<file path="src/rtl/link_sequencer_if.sv">
// link_sequencer_if: handshake/status bundle between the link sequencer and its datapath stages
interface link_sequencer_if #(
    parameter int CNT_W = 10
);
    logic             start;
    logic [CNT_W-1:0] fifo_count;
    logic             fifo_empty;
    logic             rx_finish;
    logic [3:0]       rx_error;
    logic [7:0]       rx_crc;
    logic [7:0]       crc_ref;
    logic             tx_finish;
    logic             rx_enable;
    logic             drain_enable;
    logic             com_enable;
    logic             fifo_reset;
    logic [2:0]       state;
    logic [7:0]       frame_count;
    logic [7:0]       err_count;

    modport master (
        output start, fifo_count, fifo_empty, rx_finish, rx_error, rx_crc, crc_ref, tx_finish,
        input  rx_enable, drain_enable, com_enable, fifo_reset, state, frame_count, err_count
    );

    modport slave (
        input  start, fifo_count, fifo_empty, rx_finish, rx_error, rx_crc, crc_ref, tx_finish,
        output rx_enable, drain_enable, com_enable, fifo_reset, state, frame_count, err_count
    );
endinterface

</file>
<file path="src/rtl/link_sequencer.sv">
// link_sequencer: sequences receive -> check -> drain/flush with FIFO backpressure, drain watchdog and stats; define SEQ_CRC_CHECK_EN to also flush on CRC mismatch
module link_sequencer #(
    parameter int CNT_W        = 10,
    parameter int HI_WATER     = 1000,
    parameter int LO_WATER     = 512,
    parameter int FLUSH_CYCLES = 4,
    parameter int TIMEOUT      = 4095
) (
    input logic             clk,
    input logic             reset,
    link_sequencer_if.slave bus
);
    localparam int WD_W = $clog2(TIMEOUT + 1);
    localparam int FC_W = (FLUSH_CYCLES > 1) ? $clog2(FLUSH_CYCLES) : 1;

    typedef enum logic [2:0] {
        IDLE    = 3'd0,
        RECEIVE = 3'd1,
        HOLD    = 3'd2,
        CHECK   = 3'd3,
        DRAIN   = 3'd4,
        FLUSH   = 3'd5
    } state_t;

    state_t          state_q, state_d;
    logic            bad_q, bad_d;
    logic            empty_seen_q, empty_seen_d;
    logic [WD_W-1:0] wd_q, wd_d;
    logic [FC_W-1:0] flush_cnt_q, flush_cnt_d;
    logic [7:0]      frame_count_q, frame_count_d;
    logic [7:0]      err_count_q, err_count_d;
    logic            rx_enable_q, rx_enable_d;
    logic            drain_enable_q, drain_enable_d;
    logic            com_enable_q, com_enable_d;
    logic            fifo_reset_q, fifo_reset_d;
    logic            frame_bad;

`ifdef SEQ_CRC_CHECK_EN
    assign frame_bad = (bus.rx_error != 4'd0) || (bus.rx_crc != bus.crc_ref);
`else
    logic unused_crc;
    assign unused_crc = ^{bus.rx_crc, bus.crc_ref};
    assign frame_bad  = (bus.rx_error != 4'd0);
`endif

    // state register plus every counter and registered output
    always_ff @(posedge clk) begin
        if (reset) begin
            state_q        <= IDLE;
            bad_q          <= 1'b0;
            empty_seen_q   <= 1'b0;
            wd_q           <= '0;
            flush_cnt_q    <= '0;
            frame_count_q  <= 8'd0;
            err_count_q    <= 8'd0;
            rx_enable_q    <= 1'b0;
            drain_enable_q <= 1'b0;
            com_enable_q   <= 1'b0;
            fifo_reset_q   <= 1'b0;
        end else begin
            state_q        <= state_d;
            bad_q          <= bad_d;
            empty_seen_q   <= empty_seen_d;
            wd_q           <= wd_d;
            flush_cnt_q    <= flush_cnt_d;
            frame_count_q  <= frame_count_d;
            err_count_q    <= err_count_d;
            rx_enable_q    <= rx_enable_d;
            drain_enable_q <= drain_enable_d;
            com_enable_q   <= com_enable_d;
            fifo_reset_q   <= fifo_reset_d;
        end
    end

    // next-state: rx_finish beats high-water, empty-exit beats watchdog
    always_comb begin
        state_d = state_q;
        case (state_q)
            IDLE:    if (bus.start) state_d = RECEIVE;
            RECEIVE: if (bus.rx_finish) state_d = CHECK;
                     else if (bus.fifo_count >= CNT_W'(HI_WATER)) state_d = HOLD;
            HOLD:    if (bus.fifo_count <= CNT_W'(LO_WATER)) state_d = RECEIVE;
            CHECK:   state_d = bad_q ? FLUSH : DRAIN;
            DRAIN:   if (empty_seen_q && bus.fifo_empty) state_d = RECEIVE;
                     else if (!bus.tx_finish && wd_q == WD_W'(TIMEOUT - 1)) state_d = FLUSH;
            FLUSH:   if (flush_cnt_q == FC_W'(FLUSH_CYCLES - 1)) state_d = RECEIVE;
            default: state_d = IDLE;
        endcase
    end

    // counters and frame verdict, latched when the receive stage reports completion
    always_comb begin
        bad_d         = (state_q == RECEIVE && bus.rx_finish) ? frame_bad : bad_q;
        empty_seen_d  = (state_q == DRAIN) && (state_d == DRAIN) && bus.fifo_empty;
        wd_d          = (state_q == DRAIN && state_d == DRAIN && !bus.tx_finish) ? wd_q + WD_W'(1) : '0;
        flush_cnt_d   = (state_q == FLUSH && state_d == FLUSH) ? flush_cnt_q + FC_W'(1) : '0;
        frame_count_d = (state_q == DRAIN && state_d == RECEIVE) ? frame_count_q + 8'd1 : frame_count_q;
        err_count_d   = (state_q != FLUSH && state_d == FLUSH && err_count_q != 8'hFF) ? err_count_q + 8'd1 : err_count_q;
    end

    // outputs decoded from the upcoming state so they register alongside it
    always_comb begin
        rx_enable_d    = (state_d == RECEIVE);
        drain_enable_d = (state_d == HOLD) || (state_d == DRAIN);
        com_enable_d   = (state_d == HOLD) || (state_d == DRAIN);
        fifo_reset_d   = (state_d == FLUSH);
    end

    assign bus.state        = state_q;
    assign bus.rx_enable    = rx_enable_q;
    assign bus.drain_enable = drain_enable_q;
    assign bus.com_enable   = com_enable_q;
    assign bus.fifo_reset   = fifo_reset_q;
    assign bus.frame_count  = frame_count_q;
    assign bus.err_count    = err_count_q;
endmodule
</file>
<file path="src/flat_wrapper.sv">
// flat-port wrapper written by rule: the top's interface ports become plain ports
module link_sequencer_flat 
#(
    parameter int CNT_W        = 10,
    parameter int HI_WATER     = 1000,
    parameter int LO_WATER     = 512,
    parameter int FLUSH_CYCLES = 4,
    parameter int TIMEOUT      = 4095
)
  (clk, reset, bus_start, bus_fifo_count, bus_fifo_empty, bus_rx_finish, bus_rx_error, bus_rx_crc, bus_crc_ref, bus_tx_finish, bus_rx_enable, bus_drain_enable, bus_com_enable, bus_fifo_reset, bus_state, bus_frame_count, bus_err_count);
  link_sequencer_if #(.CNT_W(CNT_W)) bus_i ();
  input logic clk;
  input logic reset;
  input wire logic [$bits(bus_i.start)-1:0] bus_start;
  input wire logic [$bits(bus_i.fifo_count)-1:0] bus_fifo_count;
  input wire logic [$bits(bus_i.fifo_empty)-1:0] bus_fifo_empty;
  input wire logic [$bits(bus_i.rx_finish)-1:0] bus_rx_finish;
  input wire logic [$bits(bus_i.rx_error)-1:0] bus_rx_error;
  input wire logic [$bits(bus_i.rx_crc)-1:0] bus_rx_crc;
  input wire logic [$bits(bus_i.crc_ref)-1:0] bus_crc_ref;
  input wire logic [$bits(bus_i.tx_finish)-1:0] bus_tx_finish;
  output wire logic [$bits(bus_i.rx_enable)-1:0] bus_rx_enable;
  output wire logic [$bits(bus_i.drain_enable)-1:0] bus_drain_enable;
  output wire logic [$bits(bus_i.com_enable)-1:0] bus_com_enable;
  output wire logic [$bits(bus_i.fifo_reset)-1:0] bus_fifo_reset;
  output wire logic [$bits(bus_i.state)-1:0] bus_state;
  output wire logic [$bits(bus_i.frame_count)-1:0] bus_frame_count;
  output wire logic [$bits(bus_i.err_count)-1:0] bus_err_count;
  assign bus_i.start = bus_start;
  assign bus_i.fifo_count = bus_fifo_count;
  assign bus_i.fifo_empty = bus_fifo_empty;
  assign bus_i.rx_finish = bus_rx_finish;
  assign bus_i.rx_error = bus_rx_error;
  assign bus_i.rx_crc = bus_rx_crc;
  assign bus_i.crc_ref = bus_crc_ref;
  assign bus_i.tx_finish = bus_tx_finish;
  assign bus_rx_enable = bus_i.rx_enable;
  assign bus_drain_enable = bus_i.drain_enable;
  assign bus_com_enable = bus_i.com_enable;
  assign bus_fifo_reset = bus_i.fifo_reset;
  assign bus_state = bus_i.state;
  assign bus_frame_count = bus_i.frame_count;
  assign bus_err_count = bus_i.err_count;
  link_sequencer #(.CNT_W(CNT_W), .HI_WATER(HI_WATER), .LO_WATER(LO_WATER), .FLUSH_CYCLES(FLUSH_CYCLES), .TIMEOUT(TIMEOUT)) u_core (.clk(clk), .reset(reset), .bus(bus_i));
endmodule
</file>
<file path="config.mk">
export PLATFORM = ihp-sg13g2
export DESIGN_NAME = link_sequencer_flat
export DESIGN_NICKNAME = d
export VERILOG_FILES = /design/src/rtl/link_sequencer_if.sv /design/src/rtl/link_sequencer.sv /design/src/flat_wrapper.sv
export SDC_FILE = /design/constraint.sdc
export NUM_CORES = 1
export LEC_CHECK = 0
export BUFFER_PORTS_ARGS = -buffer_cell sg13g2_buf_2
export CAP_MARGIN = 10
export CORE_MARGIN = 35
export CORE_UTILIZATION = 45
export CTS_CLUSTER_DIAMETER = 200
export DETAILED_ROUTE_END_ITERATION = 8
export GPL_TIMING_DRIVEN = 1
export PLACE_DENSITY = 0.7
export SYNTH_ARGS = -nofsm -noshare
export SYNTH_HDL_FRONTEND = slang
export SYNTH_SLANG_ARGS = --single-unit
export TNS_END_PERCENT = 5
</file>
<file path="constraint.sdc">
create_clock -name clk -period 1.9 [get_ports clk]
set_input_delay 0.095 -clock clk [delete_from_list [all_inputs] [get_ports clk]]
set_output_delay 0.095 -clock clk [all_outputs]
set_load 0.01 [all_outputs]
</file>
Yosys cells after proc, flatten, opt, wreduce, memory -nomap -nowiden
Cells that the tools add are included.

Flip-flop bits (word level): 38. Logic and storage cells: 56. Input port bits: 36. Output and inout bits: 23.

Equal/unequal tests: 13. Multiplexer cells: 9. Bitwise logic cells: 2. Reductions and logical operators: 16. $add $sub $neg: 4. Magnitude comparators: 2.

Operator list (count): 3-bit two-way mux (7); 3-bit case mux with 6 select lines (1); 8-bit by 1-bit adder with 8-bit output, second input constant (2); 12-bit by 1-bit adder with 12-bit output, second input constant (1); 12-bit equality test, second input constant (1); 3-bit equality test, second input constant (4); 10-bit greater-or-equal comparator, second input constant (1); 10-bit <= comparator, second input constant (1); 1-bit logical AND (10); 3-bit by 2-bit equality test with 1-bit output, second input constant (3); 8-bit inequality test, second input constant (1); 3-bit by 1-bit equality test with 1-bit output, second input constant (2); 4-bit nonzero test (1); 2-bit OR reduction (2); 3-bit logical NOT (1); 3-bit inequality test, second input constant (1); 2-bit by 1-bit adder with 2-bit output, second input constant (1); 2-bit equality test, second input constant (1); 1-bit inverter (2); 1-bit logical NOT (1); 1-bit logical OR (1); 1-bit two-way mux (1).

Longest topological paths before layout
Depth after elaboration: 10. Mapped depth: 7. Gate-level depth less buffers: 6.

Worst setup path after synthesis
No wires, ideal clock.

Path kind: reg-to-reg. From: reg u_core.state_q[2] (netlist: u_core.bus.state[2]). To: reg u_core.err_count_q[3] (netlist: u_core.bus.err_count[3]). Path buffers: 1. Setup time: 0.122 ns. Clock period less this slack: 1.220 ns. Arrival: 1.098 ns. Stages on the path, launching flop included: 8. Required time: 1.778 ns. Path slack: 0.680 ns. Cell sequence: dfrbpq_1 -> nor2b_1 -> nand2b_1 -> o21ai_1 -> buf_2 -> nand4_1 -> a21oi_1 -> mux2_1.

Word-level cells in the longest chain between the ends: 6. Elaborated cells between the ends (all ways): 18. Classes of those cells: eq/ne (7); mux (8); reduce/logical (3).

RTL lines: from (decl) (line link_sequencer.sv:25) `state_t state_q, state_d;`; from (signal assigned) (line link_sequencer.sv:61) `state_q <= state_d;`; 3-bit two-way mux (on tied branches) (line link_sequencer.sv:85, link_sequencer.sv:81); 3-bit two-way mux (on tied branches) (line link_sequencer.sv:84, link_sequencer.sv:80); 3-bit case mux with 6 select lines (line link_sequencer.sv:78) `case (state_q)`; 3-bit equality test (line link_sequencer.sv:98) `err_count_d = (state_q != FLUSH && state_d == FLUSH && err_count_q != 8'hFF) ? err_count_q + 8'd1 : err_count_ ...`; 1-bit logical AND (*) (2 in series) (line link_sequencer.sv:98); to (signal assigned) (line link_sequencer.sv:67) `err_count_q <= err_count_d;`; to (decl) (line link_sequencer.sv:31) `logic [7:0] err_count_q, err_count_d;`.

Mark *: on every way between the ends. The rest lies on a longest branch, timed or not. A chain may end at the register's enable or synchronous reset.

Worst setup path after layout
From: reg u_core.state_q[2] (netlist: u_core.bus.state[2]). To: reg u_core.err_count_q[6] (netlist: u_core.bus.err_count[6]).

Same word-level chain as after synthesis.

==> metrics.md <==
| Metric | Value |
|---|---|
| Die area | 25600 um2 |
| Layout Nets | 348 |
| Total grt overflow | 0 |
| Slew HR | 88.2% |
| Routed Antenna Nets | 0 |
| Initial Util | between 40 and 50% |
| Critical Path AT | 1.57 ns |
| Warning count from the yosys run | 1 |
| Critical Path Source Type | flip-flop |
| Switching Share | 15.8% |
| Fin Setup TNS | 0 ns |
| Iteration-0 DRC Markers | 61 |
| # hold bufs at CTS | 0 |
| CP cell instances | nor2b_1 > nand2b_1 > o21ai_1 > buf_1 > nand3_1 > a21o_1 > a221oi_1 |
| Layout area overhead | 21.0% |
| Clock Skew | 0.00489 ns |
| Antenna diodes | 0 |
| Post-synthesis average cell area | ~16 um2 |
| Setup-failing EPs final | 0 |
| Final Util | about 57% |
| Root buffer cell | buf_4 |
| Min Tclk post-route | around 1.5 ns |
| Core box area | around 7800 um2 |
| Crit path kind | reg -> reg |
| Sink Count | 38 |
| CP max FO | 8 |
| Endpoint class of the critical path | flip-flop |
| Port Buffers | 42 |
| Worst-Margin Slew | 0.295 ns |
| Critical-path top delay cell | dfrbpq_1 |
| Syn Inst Count | about 220 |
| Pin count of the biggest net entering global routing | 9 |
| WL/cell | 21.3 um |
| Post-Place Cell Area | roughly 4300 um2 |
| Most frequent cells in the layout | buf_2 (42), dfrbpq_1 (38), tiehi (38) |
| Max Transition Viols Final | 0 |
| Clock group share of total power | 22.7% |
| CP top delay family | compound AO/OA/AOI/OAI gates |
| Peak supply drop | approximately 2400 uV |
| Comb power frac | ~6.5% |
| RSZ-0062 raised after global routing | no |
| Total Wirelength | 6.64 mm |
| Commonest non-fill, non-tap cell in the layout | buf_2 |
| P_leak | about 230 nW |
| Buf/Inv on CP | 1 |
| Fin crit share | 78.3% |
| Final Hold Fails | 0 |
| Post-route DRC | 0 |
| DIE WIDTH | 160 um |
| P_sw | 0.248 mW |
| Fmax | just under 700 MHz |
| Worst Hold Class | in -> reg |
| First-pass GRT wire length | between 10 and 15 mm |
| Postcts setup bufs | 0 |
| Req. time, crit path | 1.98 ns |
| MaxCap Viol Count | 0 |
| Die H | 160 um |
| GRT Overall Usage | approximately 3.6% |
| Post-Syn Area | 3650 um2 |
| H-Tree Depth | 3 |
| Pins over their fanout limit | 0 |
| Int Power | 1.31 mW |
| CTS buffer count | 9 |
| Yosys reg bits | 38 |
| RePlAce Congestion | 0.494 |
| Clk buf depth | 2 |
| Synth cell types | 29 |
| # resized after CTS | 0 |
| Layout cell share with drive strength beyond 1 | about 16% |
| # fillers | 439 |
| Cell row count | 23 |
| Post-route cell area | 4420 um2 |
| Initial antenna violation count | 0 |
| Status | finished clean |
| Worst skew pair latency | 0.22 ns |
| PD cells | between 300 and 400 nW/um2 |
| Io pins | 59 |
| Final HPWL DP | 5.40 mm |
| Vias/cell | about 5.2 |
| Via count | between 1500 and 2000 |
| Clock transition at path regs | ~0.040 ns |
| DRT Pass-1 Iters | 4 |
| Vias in the first global route | 1581 |
| Sequential Power Share | 70.8% |
| CP peak stage delay | ~0.26 ns |
| Well Taps | 0 |
| TritonCTS clock tree | built |
| Post-synthesis sequential area ratio | 51.0% |
state kept, by name, summed over array words and instances (netlist names):
| register | flops |
|---|---|
| u_core.bus.fifo_reset | 1 |
| u_core.bad_q | 1 |
| u_core.flush_cnt_q | 2 |
| u_core.bus.rx_enable | 1 |
| u_core.bus.err_count | 8 |
| u_core.wd_q | 12 |
| u_core.bus.state | 3 |
| u_core.bus.drain_enable | 1 |
| u_core.empty_seen_q | 1 |
| u_core.bus.frame_count | 8 |
logic make-up after synthesis:
| kind of cell | synth area share (%) |
|---|---|
| other | 0.199 |
| flip-flops | 51.0 |
| buffers and inverters | 3.83 |
| AND/OR/NAND/NOR | 28.9 |
| multiplexers | 2.49 |
| AO/OA/AOI/OAI | 6.46 |
| XOR/XNOR | 7.16 |
metrics by stage:
| stage | instances | power [mW] | worst slack (ns) | hold WS, ns |
|---|---|---|---|---|
| finish | 312 | 1.56 | 0.413 | 0.0450 |
| global route | 312 | 1.62 | 0.267 | 0.0213 |
| CTS | 312 | 1.58 | 0.395 | 0.0313 |
| detailed placement | 301 | 1.22 | 0.409 | 0.270 |
| global placement | 301 | 1.22 | 0.430 | 0.269 |
| floorplan | 259 | 1.19 | 0.680 | 0.185 |
area by class of cell:
cell class                 count  area, um2  share of cell area, %
multi-input combinational    165       1640                   37.2
clock buffer                   9        131                   2.96
sequential                    38       1860                   42.1
clock inverter                 2       10.9                  0.246
tie                           38        276                   6.24
timing repair buffer          52        454                   10.3
inverter                       8       43.5                  0.986
final timing paths:
path                         start                       to  slack [ns]  cells after the start
max reg2reg    u_core.bus.state[2]  u_core.bus.err_count[6]        0.41                      7
min                 bus_fifo_empty      u_core.empty_seen_q        0.05                      2
min reg2reg  u_core.flush_cnt_q[0]    u_core.flush_cnt_q[0]        0.28                      1
max            u_core.bus.state[2]  u_core.bus.err_count[6]        0.41                      7
per-layer routing:
| metal | vias to the layer above | wire, um | track usage [%] |
|---|---|---|---|
| Metal1 | 916 | - | - |
| Metal2 | 688 | 4070 | 9.87 |
| Metal3 | 20 | 2530 | 5.06 |
| Metal4 | 0 | 36 | 0 |
| Metal5 | - | 0 | 0 |
power by group through the flow:
stage / Sequential (mW) / Clock [mW] / Combinational, mW
2_1_floorplan: 1.12 / 0 / 0.0668
3_3_place_gp: 1.12 / 0 / 0.102
3_5_place_dp: 1.12 / 0 / 0.102
4_1_cts: 1.11 / 0.372 / 0.103
5_1_grt: 1.11 / 0.399 / 0.116
6_report: 1.11 / 0.355 / 0.102
Yosys cell counts:
cell / number / area, um2
and4_1: 2 / 29.0
and2_1: 7 / 63.5
nand2_1: 18 / 131
tiehi: 1 / 7.26
dfrbpq_1: 38 / 1860
and3_1: 6 / 76.2
a221oi_1: 3 / 43.5
a22oi_1: 3 / 32.5
or4_1: 1 / 14.5
o21ai_1: 2 / 18.1
xor2_1: 10 / 145
xnor2_1: 8 / 116
buf_4: 3 / 43.5
a21o_1: 4 / 50.8
a21oi_1: 10 / 90.7
or3_1: 2 / 25.4
or2_1: 3 / 27.2
inv_1: 8 / 43.5
nor3_1: 8 / 72.6
nor2_1: 37 / 269
mux2_1: 5 / 90.7
nand4_1: 5 / 54.4
nand2b_1: 10 / 90.7
nor2b_1: 8 / 72.6
nand3b_1: 1 / 12.7
nor4_1: 4 / 43.5
nand3_1: 8 / 72.6
buf_2: 1 / 9.07
buf_1: 6 / 43.5
Power figures use the tool's default switching activity.
